## src/rtl/ref_addr_gen.sv

```systemverilog
// Reference-window address generator: one row address per window row, with the
// window origin clamped to the frame and downstream back-pressure on each row.
module ref_addr_gen #(
  parameter int FRAME_W = 176,
  parameter int FRAME_H = 144,
  parameter int MB      = 16,
  parameter int WIN     = 23,
  parameter int OFF     = 4,
  parameter int AW      = 25
) (
  input  logic          clk,
  input  logic          rst,
  input  logic          start,
  input  logic [3:0]    mb_x,
  input  logic [3:0]    mb_y,
  input  logic          plane,
  input  logic [AW-1:0] frame_base,
  input  logic          ready,
  output logic [AW-1:0] ad1,
  output logic          ber,
  output logic          valid,
  output logic [4:0]    row_idx,
  output logic          last,
  output logic [7:0]    win_x,
  output logic [7:0]    win_y,
  output logic          busy,
  output logic          done
);

  typedef enum logic [1:0] {
    S_IDLE  = 2'd0,
    S_SETUP = 2'd1,
    S_RUN   = 2'd2,
    S_DONE  = 2'd3
  } state_t;

  localparam logic [4:0] LAST_ROW = 5'(WIN - 1);

  state_t        state_q, state_d;
  logic [3:0]    mb_x_q, mb_x_d;
  logic [3:0]    mb_y_q, mb_y_d;
  logic          plane_q, plane_d;
  logic [AW-1:0] base_q, base_d;
  logic [AW-1:0] ad1_q, ad1_d;
  logic          ber_q, ber_d;
  logic          valid_q, valid_d;
  logic [4:0]    row_idx_q, row_idx_d;
  logic          last_q, last_d;
  logic [7:0]    win_x_q, win_x_d;
  logic [7:0]    win_y_q, win_y_d;
  logic          busy_q, busy_d;
  logic          done_q, done_d;

  int ux_i, uy_i, wx_i, wy_i, row_off_i;

  always_comb begin
    state_d   = state_q;
    mb_x_d    = mb_x_q;
    mb_y_d    = mb_y_q;
    plane_d   = plane_q;
    base_d    = base_q;
    ad1_d     = ad1_q;
    ber_d     = ber_q;
    row_idx_d = row_idx_q;
    win_x_d   = win_x_q;
    win_y_d   = win_y_q;
    ux_i      = 0;
    uy_i      = 0;
    wx_i      = 0;
    wy_i      = 0;
    row_off_i = 0;

    case (state_q)
      S_IDLE: begin
        if (start) begin
          mb_x_d  = mb_x;
          mb_y_d  = mb_y;
          plane_d = plane;
          base_d  = frame_base;
          state_d = S_SETUP;
        end else begin
          state_d = S_IDLE;
        end
      end
      S_SETUP: begin
        // Unclamped origin may go negative at the top/left edge.
        ux_i = int'(mb_x_q) * MB - OFF;
        uy_i = int'(mb_y_q) * MB - OFF;
        if (ux_i < 0) begin
          wx_i = 0;
        end else if (ux_i > FRAME_W - WIN) begin
          wx_i = FRAME_W - WIN;
        end else begin
          wx_i = ux_i;
        end
        if (uy_i < 0) begin
          wy_i = 0;
        end else if (uy_i > FRAME_H - WIN) begin
          wy_i = FRAME_H - WIN;
        end else begin
          wy_i = uy_i;
        end
        row_off_i = wy_i * FRAME_W + wx_i;
        win_x_d   = 8'(wx_i);
        win_y_d   = 8'(wy_i);
        ad1_d     = base_q + AW'(row_off_i);
        ber_d     = plane_q;
        row_idx_d = 5'd0;
        state_d   = S_RUN;
      end
      S_RUN: begin
        if (valid_q && ready) begin
          if (row_idx_q == LAST_ROW) begin
            state_d = S_DONE;
          end else begin
            ad1_d     = ad1_q + AW'(FRAME_W);
            row_idx_d = row_idx_q + 5'd1;
          end
        end else begin
          state_d = S_RUN;
        end
      end
      S_DONE: begin
        state_d = S_IDLE;
      end
      default: begin
        state_d = S_IDLE;
      end
    endcase

    // Status outputs are registered copies of what the next state implies.
    busy_d  = (state_d != S_IDLE);
    valid_d = (state_d == S_RUN);
    done_d  = (state_d == S_DONE);
    last_d  = valid_d && (row_idx_d == LAST_ROW);
  end

  always_ff @(posedge clk) begin
    if (rst) begin
      state_q   <= S_IDLE;
      mb_x_q    <= 4'd0;
      mb_y_q    <= 4'd0;
      plane_q   <= 1'b0;
      base_q    <= '0;
      ad1_q     <= '0;
      ber_q     <= 1'b0;
      valid_q   <= 1'b0;
      row_idx_q <= 5'd0;
      last_q    <= 1'b0;
      win_x_q   <= 8'd0;
      win_y_q   <= 8'd0;
      busy_q    <= 1'b0;
      done_q    <= 1'b0;
    end else begin
      state_q   <= state_d;
      mb_x_q    <= mb_x_d;
      mb_y_q    <= mb_y_d;
      plane_q   <= plane_d;
      base_q    <= base_d;
      ad1_q     <= ad1_d;
      ber_q     <= ber_d;
      valid_q   <= valid_d;
      row_idx_q <= row_idx_d;
      last_q    <= last_d;
      win_x_q   <= win_x_d;
      win_y_q   <= win_y_d;
      busy_q    <= busy_d;
      done_q    <= done_d;
    end
  end

  assign ad1     = ad1_q;
  assign ber     = ber_q;
  assign valid   = valid_q;
  assign row_idx = row_idx_q;
  assign last    = last_q;
  assign win_x   = win_x_q;
  assign win_y   = win_y_q;
  assign busy    = busy_q;
  assign done    = done_q;

endmodule

```

## config.mk

```make
export PLATFORM = ihp-sg13g2
export DESIGN_NAME = ref_addr_gen
export DESIGN_NICKNAME = d
export VERILOG_FILES = /design/src/rtl/ref_addr_gen.sv
export SDC_FILE = /design/constraint.sdc
export NUM_CORES = 1
export LEC_CHECK = 0
export BUFFER_PORTS_ARGS = -buffer_cell sg13g2_buf_2
export CAP_MARGIN = 20
export CORE_ASPECT_RATIO = 0.6
export CORE_UTILIZATION = 60
export CTS_BUF_LIST = sg13g2_buf_2
export DETAILED_ROUTE_END_ITERATION = 7
export GPL_ROUTABILITY_DRIVEN = 1
export PLACE_DENSITY = 0.84
export SLEW_MARGIN = 30
export SYNTH_ARGS = -nofsm -noshare
export SYNTH_HDL_FRONTEND = slang
export SYNTH_SLANG_ARGS = --single-unit
```

## constraint.sdc

```tcl
create_clock -name clk -period 3.1 [get_ports clk]
set_input_delay 0.31 -clock clk [delete_from_list [all_inputs] [get_ports clk]]
set_output_delay 0.31 -clock clk [all_outputs]
set_load 0.005 [all_outputs]
```

# ---- Word level (Yosys, flattened, before mapping)
# Index checks and enable logic that the tools add are counted.
dict set report classes {
  n_lt_le_gt_ge 4
  n_mul 1
  mux 16
  addsub 6
  eq_ne 9
  reduce_logical 7
}
# operator n
set op_table {}
lappend op_table {{$mux 25} 5}
lappend op_table {{$mux 32} 3}
lappend op_table {{$add 25x25->25} 2}
lappend op_table {{$pmux 25 s2} 1}
lappend op_table {{$mul 32x5->21 const B} 1}
lappend op_table {{$add 25x8->25 const B} 1}
lappend op_table {{$lt 9x1->1 const B} 2}
lappend op_table {{$sub 8x3->9 const B} 2}
lappend op_table {{$eq 5x5->1 const B} 2}
lappend op_table {{$mux 5} 2}
lappend op_table {{$pmux 5 s2} 1}
lappend op_table {{$gt 9x8->1 const B} 1}
lappend op_table {{$gt 9x9->1 const B} 1}
lappend op_table {{$eq 2x2->1 const B} 4}
lappend op_table {{$pmux 2 s4} 1}
lappend op_table {{$add 5x1->5 const B} 1}
lappend op_table {{$mux 2} 2}
lappend op_table {{$ne 2x2->1 const B} 2}
lappend op_table {{$reduce_bool 2->1} 2}
lappend op_table {{$reduce_and 3->1} 1}
lappend op_table {{$eq 2x1->1 const B} 1}
lappend op_table {{$logic_and 1x1->1} 2}
lappend op_table {{$logic_not 2->1} 1}
lappend op_table {{$reduce_and 2->1} 1}
lappend op_table {{$mux 1} 1}
dict set report word_totals {
  wordCells 57
  ff_bits 87
}

# ---- Depth between registers and ports, before layout
# Gate-level depths: netlist of the first run.
dict set report depth {
  depth_word 9
  ltp_mapped 14
  depth_no_buf 10
}

# ---- Worst setup path before layout of the first run
# OpenSTA, ideal clock, no wires.
dict set report synth_path {
  path_kind {register to register}
  start {register mb_x_q[1]}
  end {register ad1_q[24] (netlist: ad1[24])}
  path_slack_ns 1.154
  t_arrival_ns 1.818
  stages_incl_launch_ff 15
  path_cell_list {dfrbpq_1 > buf_8 > or2_1 > buf_4 > o21ai_1 > xnor2_1 > a221oi_1 > o21ai_1 > a21o_1 > o21ai_1 > buf_4 > a21o_1 > buf_8 > and4_1 > nor4_2}
}
dict set report synth_via {
  elab_chain_len 8
  elab_cells_between_ends 9
}
# item line_no
set synth_rtl {}
lappend synth_rtl {{start, declared} 40} ;# logic [3:0] mb_x_q, mb_x_d;
lappend synth_rtl {{start signal, assigned} 156} ;# mb_x_q <= mb_x_d;
lappend synth_rtl {{$sub 8x3->9 (*)} 87} ;# ux_i = int'(mb_x_q) * MB - OFF;
lappend synth_rtl {{$gt 9x9->1} 91} ;# end else if (ux_i > FRAME_W - WIN) begin
lappend synth_rtl {{$mux 25} 91}
lappend synth_rtl {{$mux 25 (*)} 89} ;# if (ux_i < 0) begin
lappend synth_rtl {{$mux 25 (*)} 73} ;# case (state_q)
lappend synth_rtl {{$add 25x25->25 (*)} 103} ;# row_off_i = wy_i * FRAME_W + wx_i;
lappend synth_rtl {{$add 25x25->25 (*)} 106} ;# ad1_d = base_q + AW'(row_off_i);
lappend synth_rtl {{$pmux 25 s2 (*)} 73}
lappend synth_rtl {{end signal, assigned} 145} ;# ad1_q <= '0;
lappend synth_rtl {{end signal, assigned} 160} ;# ad1_q <= ad1_d;
lappend synth_rtl {{end, declared} 44} ;# logic [AW-1:0] ad1_q, ad1_d;
# Every way passes the cells marked *; elsewhere a longest branch is shown, timed or not. The select of a mux whose other input is x is not followed.
# A chain may end at the register's enable or synchronous reset.

# ---- Final worst setup path of the first run
dict set report layout_path {
  start {register mb_x_q[3]}
  end {register ad1_q[24] (netlist: ad1[24])}
}
# The elaborated chain is that of the path after synthesis.

==> impl_results.md, run 1 <==
* Top cells by area, synth: dfrbpq_1 39%, a21oi_1 8.9%, nand2_1 8.5%, o21ai_1 5.9%, nor2_1 5.0%
* Worst Path Required at approximately 3.3 ns
* Delay-heaviest family, CP: compound AO/OA/AOI/OAI gates
* # IOs at a little under 90
* Worst path bufs/invs at 1
* Clock tree buffer depth at 2
* Post CTS Setup Buffer Count at 0
* Drt via density at between 6 and 7
* Detailed router's first-iteration violation count at between 500 and 600
* Starting density of the core at 0.6272
* Die width at roughly 200 um
* Final number of hold-violating endpoints at 0
* Core Region at 16700 um2
* Routed wl Metal4 at 1.147 mm
* Register Area at approximately 4100 um2
* Max-fanout violation count at 1
* Syn Inst Count at 783
* Routed length on Metal3 at 10.54 mm
* Min-delay worst type: input port to flip-flop
* Nets at 1000
* Mean post-synth cell area at between 10 and 15 um2
* Worst Tran Pin Value at about 0.44 ns
* Gpl congestion at 0.5391
* Cell variety after synth at 34
* Number of inserted diodes at 0
* Mux contribution to synthesized area at 0.01386
* Average wire per standard cell at ~24 um
* Die area at approximately 28000 um2
* WP data arrival at around 2.8 ns
* Fillers at ~850
* Hold buffer count at cts at 0
* CTS root buffer: buf_2
* Area grow syn2layout at 13.93%
* Peak supply drop at 6.676 mV
* Pwr dens at just under 200 nW/um2
* Metal2 WL at 11.19 mm
* Slowest cell on crit path: o21ai_1
* Total CTS buffers at 17
* Pleak at 344.2 nW
* Cell taking the most area after synthesis: dfrbpq_1
* Period utilization at 0.8514
* Drt drc at 0
* Max-cap check violation count at 0
* Most used cell, CP: o21ai_1
* Area fraction of the dominant cell type after synthesis at 0.3929
* CTS resizes at 0
* Fin util at 0.7146
* Clock sink count at 84
* Total track usage at 0.1083
* Rel. slew slack at 0.8236
* RSZ-0062 raised after global routing: false
* Min Tclk post-route at between 2 and 3 ns
* Violations in the final reports: max-fanout violations
* Clock slew at reported path FFs at around 0.07 ns
* Worst setup SP type: flip-flop
* Detailed Route WL at 22.92 mm
* Worst skew pair latency at 0.34 ns
* Mapped Area at 10470 um2
* Xor/xnor share of the synthesized area at 0.04712
* Synthesis warning total at 1
* Register bit count reported by yosys at 84
* Fin. max-slew vios at 0
* Final setup violating endpoints at 0
* Initial antenna violation count at 0
* CP Cell Sequence: buf_1 -> o21ai_1 -> o21ai_1 -> a21oi_1 -> a221oi_1 -> o21ai_1 -> a21o_1 -> o21ai_1 -> a21o_1 -> a21oi_1 -> nor4_2
* First-pass GRT wire length at between 30 and 40 mm
* GRT overflow at 0
* Highest routed layer: Metal5
* H-tree depth at 4
* Chip Height at approximately 140 um
* Area occupied by multi-input gates at 5583 um2
* Vias in the first global route at approximately 6k
* Largest net degree at the start of global routing at 17
* DRT Pass-1 Iters at 5
* Seq/Total Area, Yosys at 0.3929
* Antenna viol nets, final at 0
* Kind of critical path: flip-flop to flip-flop
* Simple-Gate Fraction of Synth Area at 0.2810
* Share of cells above drive strength 1 at 0.1101
* Standard-cell rows at 26
* IO buf count at 85
* CTS tree: built
* Top_reg_cell synth: dfrbpq_1
* Run status: finished, violations left
* Slowest stage delay, CP at roughly 0.37 ns
* Main combinational cell family by area after synthesis: simple AND/OR/NAND/NOR gates
* Fmax at ~0.38 GHz
* Setup TNS at 0 ns
* Compound-Gate Fraction of Synth Area at 0.1910
* Via count at between 5k and 6k
* Tap cell count at 0
* CP Capture Type: flip-flop
* Setup Skew at around 0.015 ns
* Hpwl dp at 18.65 mm
* CP Max Fanout at 8
[sequential cells by signal (all words and copies together), names as in the netlist, 2 cells and up]
signal and count:
state_q 2, mb_x_q 4, row_idx 5, mb_y_q 4
win_y 6, base_q 25, win_x 7, ad1 25
[cell type report]
| class | count | share of cell area |
|---|---|---|
| Sequential cell | 84 | 0.3448 |
| Timing Repair Buffer | 144 | 0.1005 |
| Tie cell | 87 | 0.05291 |
| Inverter | 34 | 0.01551 |
| Clock buffer | 17 | 0.01292 |
| Multi-Input combinational cell | 594 | 0.4678 |
| Clock inverter | 12 | 0.005474 |
[worst min-delay path: stages]
cell	delay (ns)
buf_2	0.06
nand2_1	0.03
a21oi_1	0.05
[synth_stat cells, drive strengths merged (3+ instances only)]
| cell | count |
|---|---|
| o21ai | 68 |
| buf | 69 |
| nand3 | 26 |
| and3 | 7 |
| nor3 | 39 |
| dfrbpq | 84 |
| mux2 | 8 |
| nand2b | 17 |
| nand3b | 8 |
| inv | 34 |
| and4 | 3 |
| nand4 | 9 |
| or2 | 10 |
| a21oi | 105 |
| a221oi | 14 |
| nand2 | 122 |
| nor2b | 6 |
| xor2 | 12 |
| a22oi | 6 |
| xnor2 | 22 |
| and2 | 17 |
| a21o | 12 |
| or3 | 4 |
| nor4 | 6 |
| nor2 | 72 |
[logic make-up after synthesis]
logic type / count (synthesis)
mux: 8
xor+xnor: 34
other cells: 2
compound gates: 205
buf+inv: 103
flops: 84
simple gates: 347
[through the flow]
step	area (um2)	hold slack (ns)	power [mW]	setup WS, ns	std cells
floorplan	11090	0.2732	1.841	1.154	868
global placement	11710	0.2865	1.937	0.7371	943
detailed placement	11710	0.2987	1.955	0.5273	943
CTS	11930	0.1122	2.299	0.4919	972
global route	11930	0.07230	2.395	0.2081	972
finish	11930	0.1368	2.294	0.4605	972
[placed cells by master, fill, tap and decap left out, types with 3 or more instances in the layout]
master    count
a21o_1       12
a21oi_1     103
a221oi_1     14
a22oi_1       6
and2_1       17
and3_1        7
and4_1        3
buf_1        59
buf_2       102
dfrbpq_1     84
inv_1        46
mux2_1        8
nand2_1     122
nand2b_1     17
nand3_1      26
nand3b_1      8
nand4_1       9
nor2_1       72
nor2b_1       6
nor3_1       38
nor4_1        4
o21ai_1      68
or2_1        10
or3_1         4
tiehi        84
tielo         3
xnor2_1      22
xor2_1       12
[where the power goes]
| part | total (mW) | switching (mW) | internal, mW |
|---|---|---|---|
| clock network | 0.361 | 0.243 | 0.119 |
| logic | 0.365 | 0.223 | 0.142 |
| registers | 1.57 | 0.0406 | 1.53 |
[final timing paths]
check                                    from        end  slack [ns]  cells after the start
worst max-delay path                mb_x_q[3]    ad1[24]        0.46                     11
worst min-delay path            frame_base[4]  base_q[4]        0.14                      3
worst max register to register      mb_x_q[3]    ad1[24]        0.46                     11
worst min register to register            ber        ber        0.31                      2
[per-layer routing]
metal	GRT usage	vias up
Metal1	-	2997
Metal2	0.2572	2660
Metal3	0.1809	250
Metal4	0.002335	9
Metal5	0	-
(Power assumes the default switching activity.)
==> run 2, diff against run 1 <==
ABC_AREA = 1   (was not set)
CTS_CLUSTER_SIZE = 4   (was not set)
PLACE_DENSITY = 0.85   (was 0.84)
SKIP_CTS_REPAIR_TIMING = 1   (was not set)
==> run 2 against run 1 <==
Net effect:
- the run still ends with max-fanout violations unresolved
- via count down 18%
- clock skew decreased by 0.0013 ns
- sequential cell count unchanged
- power grew 6.4%
- largest cell class unchanged
==> impl_results.md, run 2 <==
* Tap cell count at 0 (unchanged)
* Non-filler cells, final at 876 (-9.9%)
* Cell variety after synth at 31 (-8.8%)
* Cell area after layout at 10730 um2 (-10%)
* Setup TNS at 0 ns (unchanged)
* Kind of critical path: flip-flop to flip-flop
* Min-delay worst type: input port to flip-flop
* H-tree depth at 4 (unchanged)
* Starting density of the core at 0.6357 (+0.008473)
* Syn Inst Count at 668 (-15%)
* # IOs at 89 (unchanged)
* Area occupied by multi-input gates at 4186 um2 (-25%)
* Fillers at 709 (-16%)
* Antenna viol nets, final at 0 (unchanged)
* Area fraction of the dominant cell type after synthesis at 0.4491 (+0.05624)
* Most common cell after layout, fill and taps aside: buf_2
* Die area at 25430 um2 (-9.9%)
* Detailed router's first-iteration violation count at 310 (-39%)
* Drt drc at 0 (unchanged)
* IO buf count at 85 (unchanged)
* WP data arrival at 2.98 ns (+0.15 ns)
* Area grow syn2layout at 17.13%
* Die width at 194.5 um (-5.4%)
* Core Region at 14410 um2 (-14%)
* Most frequent cells in the layout: 102 x buf_2, 94 x inv_1, 94 x a21oi_1
* Gpl congestion at 0.4978 (-7.7%)
* Seq/Total Area, Yosys at 0.4491 (+0.05624)
* Clock tree buffer depth at 2 (unchanged)
* Total CTS buffers at 17 (unchanged)
* Average wire per standard cell at 21.06 um (-11%)
* Most used cell, CP: nand2_2
* Synthesis warning total at 1 (unchanged)
* Period utilization at 0.8889 (+0.03745)
* Pwr dens at 227.5 nW/um2 (+18%)
* Pleak at 276.5 nW (-20%)
* Xor/xnor share of the synthesized area at 0.04436 (-0.002760)
* CP Capture Type: flip-flop
* Top cells by area, synth: dfrbpq_1 45%, a21oi_1 9.3%, o21ai_1 7.7%, nand2_1 5.9%, nor2_1 5.9%
* GRT overflow at 0 (unchanged)
* Violations in the final reports: max-fanout violations
* Clock sink count at 84 (unchanged)
* Worst path bufs/invs at 2 (+1)
* Total track usage at 0.09821 (-0.01006)
* CTS tree: built
* CTS root buffer: buf_2
* Register bit count reported by yosys at 84 (unchanged)
* Post-Place Cell Area at 10460 um2 (-11%)
* Initial antenna violation count at 0 (unchanged)
* Via count at 4854 (-18%)
* Number of inserted diodes at 0 (unchanged)
* Mean post-synth cell area at 13.72 um2 (+2.5%)
* Worst Tran Pin Value at 0.2285 ns (-0.2139 ns)
* Slowest stage delay, CP at 0.25 ns (-0.12 ns)
* Mux contribution to synthesized area at 0 (-0.01386)
* Slowest cell on crit path: dfrbpq_1
* Post-Place Cells at 841 (-11%)
* Delay-heaviest family, CP: simple AND/OR/NAND/NOR gates
* Peak supply drop at 5.275 mV (-21%)
* Fin. max-slew vios at 0 (unchanged)
* Worst skew pair latency at 0.34 ns (about the same)
* RSZ-0062 raised after global routing: false
* Nets at 904 (-9.6%)
* Final setup violating endpoints at 0 (unchanged)
* R2r setup slk at 0.34 ns (-0.12 ns)
* Max-fanout violation count at 1 (unchanged)
* Hpwl dp at 15.00 mm (-20%)
* Run status: finished, violations left
* Fin util at 0.7446 (+0.03001)
* Standard-cell rows at 24 (-7.7%)
* Detailed Route WL at 18.45 mm (-19%)
* Fmax at 0.3629 GHz (-4.2%)
* Max-cap check violation count at 0 (unchanged)
* Simple-Gate Fraction of Synth Area at 0.2224 (-0.05859)
* Cell taking the most area after synthesis: dfrbpq_1
* Min Tclk post-route at 2.756 ns (+0.1161 ns)
* Chip Height at 130.7 um (-4.8%)
* Rel. slew slack at 0.9089 (+0.08530)
* Most common cell in the netlist: a21oi_1
* Worst setup SP type: flip-flop
* Share of cells above drive strength 1 at 0.1484 (+0.03832)
* Clock slew at reported path FFs at 0.08 ns (about the same)
* Mapped Area at 9163 um2 (-13%)
* First-pass GRT wire length at 29.84 mm (-19%)
* Drt via density at 5.541 (-9.0%)
* Compound-Gate Fraction of Synth Area at 0.1901 (-0.0009487)
* Top cells by count, synth: 94 x a21oi_1, 84 x dfrbpq_1, 82 x inv_1, 78 x o21ai_1
* Setup Skew at 0.01347 ns (-0.001336 ns)
* Worst Path Required at 3.32 ns (+0.02 ns)
* DRT Pass-1 Iters at 4 (-1)
* Main combinational cell family by area after synthesis: simple AND/OR/NAND/NOR gates
* Largest net degree at the start of global routing at 17 (unchanged)
* Vias in the first global route at 4990 (-15%)
* Register Area at 4115 um2 (unchanged)
* Final number of hold-violating endpoints at 0 (unchanged)
* Top_reg_cell synth: dfrbpq_1
* CP Max Fanout at 6 (-2)
run 2: cell types whose count changed in the layout (fill, tap and decap cells not counted), sizes merged, moves of 10 or more:
cell / change
nor2: +10
o21ai: +10
buf: -14
nor3: -24
a21o: -10
inv: +52
and2: -15
xor2: -10
nand2: -33
a21oi: -10
run 2: routing by layer:
| metal | vias to the layer above | track usage | wire (um) |
|---|---|---|---|
| Metal1 | 2557 | - | - |
| Metal2 | 2182 | 0.2354 | 9241 |
| Metal3 | 111 | 0.1652 | 8619 |
| Metal5 | - | 0 | 46 |
| Metal4 | 4 | 0.0001750 | 543 |
run 2: kinds of logic after synthesis:
family,after synthesis
simple gates,247
xor+xnor,28
buf+inv,122
compound gates,185
flops,84
other cells,2
run 2: area by class of cell:
class                      instances  area share
multi-input combinational        460      0.3900
sequential                        84      0.3834
timing repair buffer             130      0.1030
tie                               87     0.05883
inverter                          86     0.04429
clock buffer                      17     0.01437
clock inverter                    12    0.006086
run 2: worst paths after layout:
kind             start  depth (start not counted)    endpoint
max reg2reg  mb_x_q[1]                         25     ad1[24]
min                rst                          2  row_idx[2]
min reg2reg   win_y[0]                          2    win_y[0]
max          mb_x_q[1]                         25     ad1[24]
run 2: stage by stage:
step | hold WS [ns] | setup WS (ns) | power (mW)
final | 0.1421 | 0.3444 | 2.441
after global routing | 0.07565 | 0.009847 | 2.556
after floorplan | 0.2692 | 0.8094 | 1.957
after global placement | 0.2792 | 0.5316 | 2.065
after CTS | 0.1184 | 0.2730 | 2.432
after detailed placement | 0.2836 | 0.2889 | 2.088
run 2: power breakdown:
part / internal [mW] / switching, mW
sequential: 1.56 / 0.0407
combinational: 0.185 / 0.295
clock: 0.119 / 0.245
==> run 3, diff against run 2 <==
CELL_PAD_IN_SITES_DETAIL_PLACEMENT = 0   (was not set)
CELL_PAD_IN_SITES_GLOBAL_PLACEMENT = 1   (was not set)
CORE_UTILIZATION = 49   (was 60)
PLACE_DENSITY = not set   (was 0.85)
PLACE_DENSITY_LB_ADDON = 0.1   (was not set)
SETUP_SLACK_MARGIN = 0.5   (was not set)
==> run 3 against run 2 <==
Net effect:
- maximum frequency is 2.3% higher
- critical path depth fell by 1
- via count rose by 2.0%
- sequential power about the same
- highest routed layer is now Metal4
- critical path type unchanged
- the flow still finishes with violations (max-fanout violations)
- final area up 3.9%
==> impl_results.md, run 3 (synthesized netlist as in run 2, its figures left out) <==
* Run status: finished, violations left
* Violations in the final reports: max-fanout violations
* Delay-heaviest family, CP: simple AND/OR/NAND/NOR gates
* Starting density of the core at 0.5096 (-0.1261)
* CP Cell Sequence: nor2_2 -> nand3_1 -> buf_8 -> nand2_2 -> nor2_2 -> xnor2_1 -> xnor2_1 -> xor2_1 -> nand2_2 -> nand2_2 -> nand2_2 -> nand2_2 -> nand3_1 -> nand2_2 -> nand3_1 -> nand2_2 -> nand3_1 -> nand2_2 -> nand4_1 -> nor3_2 -> inv_1 -> nand2_1 -> nand3_1 -> a21oi_1
* Worst Tran Pin Value at 0.2492 ns (+0.02079 ns)
* Routed length on Metal3 at 9.606 mm (+11%)
* Slowest cell on crit path: dfrbpq_2
* Hpwl dp at 15.64 mm (+4.3%)
* Period utilization at 0.8687 (-0.02021)
* Standard-cell rows at 27 (+13%)
* Number of inserted diodes at 0 (unchanged)
* Share of cells above drive strength 1 at 0.1765 (+0.02807)
* Net Sw Power at 0.6143 mW (+5.7%)
* Clock sink count at 84 (unchanged)
* Nets at 946 (+4.6%)
* Sw frac at 0.2452 (+0.007250)
* RSZ-0062 raised after global routing: true
* GRT overflow at 0 (unchanged)
* Worst reg2reg startpoint: mb_x_q[1]
* Total track usage at 0.08701 (-0.01120)
* Final setup violating endpoints at 0 (unchanged)
* CP Max Fanout at 6 (unchanged)
* Min-delay worst type: input port to flip-flop
* Slowest stage delay, CP at 0.22 ns (-0.03 ns)
* Antenna viol nets, final at 0 (unchanged)
* Cell area after layout at 11150 um2 (+3.9%)
* Drt via density at 5.394 (-2.6%)
* Total CTS buffers at 17 (unchanged)
* Clock slew at reported path FFs at 0.08 ns (about the same)
* Min Tclk post-route at 2.693 ns (-0.06264 ns)
* # IOs at 89 (unchanged)
* Via count at 4952 (+2.0%)
* Metal2 WL at 9.873 mm (+6.8%)
* Critical Path Start: mb_x_q[1]
* H-tree depth at 4 (unchanged)
* WP data arrival at 2.92 ns (-0.06 ns)
* Pwr dens at 224.7 nW/um2 (-1.2%)
* CTS tree: built
* First-pass GRT wire length at 29.89 mm (+0.17%)
* Vias in the first global route at 4813 (-3.5%)
* Detailed router's first-iteration violation count at 237 (-24%)
* Average wire per standard cell at 21.50 um (+2.1%)
* Most frequent cells in the layout: 103 x buf_2, 92 x a21oi_1, 91 x inv_1
* Gpl congestion at 0.4756 (-4.5%)
* Tap cell count at 0 (unchanged)
* Reg power frac at 0.637 (-0.017)
* Chip Height at 140.9 um (+7.8%)
* Clock tree buffer depth at 2 (unchanged)
* Logic gate share of total power at 0.212 (+0.015)
* CTS root buffer: buf_2
* DRT Pass-1 Iters at 4 (unchanged)
* Fin. max-slew vios at 0 (unchanged)
* Max-cap check violation count at 0 (unchanged)
* Die width at 211.5 um (+8.7%)
* Final number of hold-violating endpoints at 0 (unchanged)
* Most used cell, CP: nand2_2
* End of the critical path: ad1[23]
* Detailed Route WL at 19.74 mm (+7.0%)
* Setup TNS at 0 ns (unchanged)
* Worst setup SP type: flip-flop
* Worst path bufs/invs at 2 (unchanged)
* Crit Reg-Reg Endpoint: ad1[23]
* Most common cell after layout, fill and taps aside: buf_2
* Peak supply drop at 2.830 mV (-46%)
* Core Region at 17980 um2 (+25%)
* CP Capture Type: flip-flop
* Area grow syn2layout at 21.66%
* Largest net degree at the start of global routing at 17 (unchanged)
* Max-fanout violation count at 1 (unchanged)
* Worst path depth at 24 (-4.0%)
* Worst skew pair latency at 0.36 ns (+0.02 ns)
* Worst r2r path cells at 24 (-4.0%)
* Pleak at 465.9 nW (+69%)
* Kind of critical path: flip-flop to flip-flop
* Worst Path Required at 3.33 ns (about the same)
* Fmax at 0.3713 GHz (+2.3%)
* Routed wl Metal4 at 258 um (-52%)
* IO buf count at 85 (unchanged)
* Clock share of power at 0.150 (about the same)
* Setup Skew at 0.01512 ns (+0.001645 ns)
* Drt drc at 0 (unchanged)
* Initial antenna violation count at 0 (unchanged)
* R2r setup slk at 0.41 ns (+0.06 ns)
* Die area at 29810 um2 (+17%)
* Post-Place Cell Area at 10470 um2 (about the same)
* Rel. slew slack at 0.9006 (-0.008289)
* Internal at 1.890 mW (+1.6%)
-- run 3: layer usage --
metal   track usage  up-vias  part of all wire
Metal5            0        -                 0
Metal4            0        0             0.013
Metal3       0.1549       86              0.49
Metal2       0.1974     2222              0.50
Metal1            -     2644                 -
-- run 3: worst min path at each step --
| stage | from | end | slack [ns] | depth (start not counted) |
|---|---|---|---|---|
| final | rst | done | 0.12 | 2 |
| after global routing | rst | busy | 0.07 | 2 |
| after CTS | rst | done | 0.10 | 2 |
| after detailed placement | win_y[0] | win_y[0] | 0.28 | 2 |
| after global placement | win_y[0] | win_y[0] | 0.28 | 2 |
| after floorplan | plane_q | ber | 0.27 | 2 |
-- run 3: per-stage QoR --
stage / cells / util / total power [mW] / hold slack, ns / setup WS (ns)
2_1_floorplan: 753 / - / 1.957 / 0.2692 / 0.8094
3_3_place_gp: 842 / 0.5823 / 2.080 / 0.2753 / 0.4612
3_5_place_dp: 842 / 0.5823 / 2.096 / 0.2815 / 0.2858
4_1_cts: 871 / 0.5945 / 2.452 / 0.1038 / 0.2744
5_1_grt: 918 / 0.6200 / 2.628 / 0.06612 / 0.2266
6_report: 918 / 0.6200 / 2.505 / 0.1189 / 0.4071
-- run 3: power groups by stage --
stage | Sequential, mW | Clock [mW] | Combinational [mW]
floorplan | 1.61 | 0 | 0.343
global placement | 1.62 | 0 | 0.458
detailed placement | 1.62 | 0 | 0.472
CTS | 1.59 | 0.385 | 0.473
global route | 1.60 | 0.432 | 0.597
finish | 1.60 | 0.376 | 0.532
-- run 3: area by class of cell --
type,instances,area (um2)
tie,87,631.4
fill,1025,6831
timing repair buffer,172,1421
clock buffer,17,154.2
sequential,84,4126
clock inverter,12,65.32
multi-input combinational,460,4269
inverter,86,480.8
-- run 3: worst register-to-register path, stage delays in order, from the launching register on --
cell and delay (ns):
dfrbpq_2 0.22, nor2_2 0.07, nand3_1 0.14, buf_8 0.12, nand2_2 0.05, nor2_2 0.05, xnor2_1 0.13, xnor2_1 0.18
xor2_1 0.19, nand2_2 0.07, nand2_2 0.05, nand2_2 0.07, nand2_2 0.04, nand3_1 0.10, nand2_2 0.05, nand3_1 0.08
nand2_2 0.06, nand3_1 0.11, nand2_2 0.06, nand4_1 0.22, nor3_2 0.18, inv_1 0.08, nand2_1 0.04, nand3_1 0.10
a21oi_1 0.09
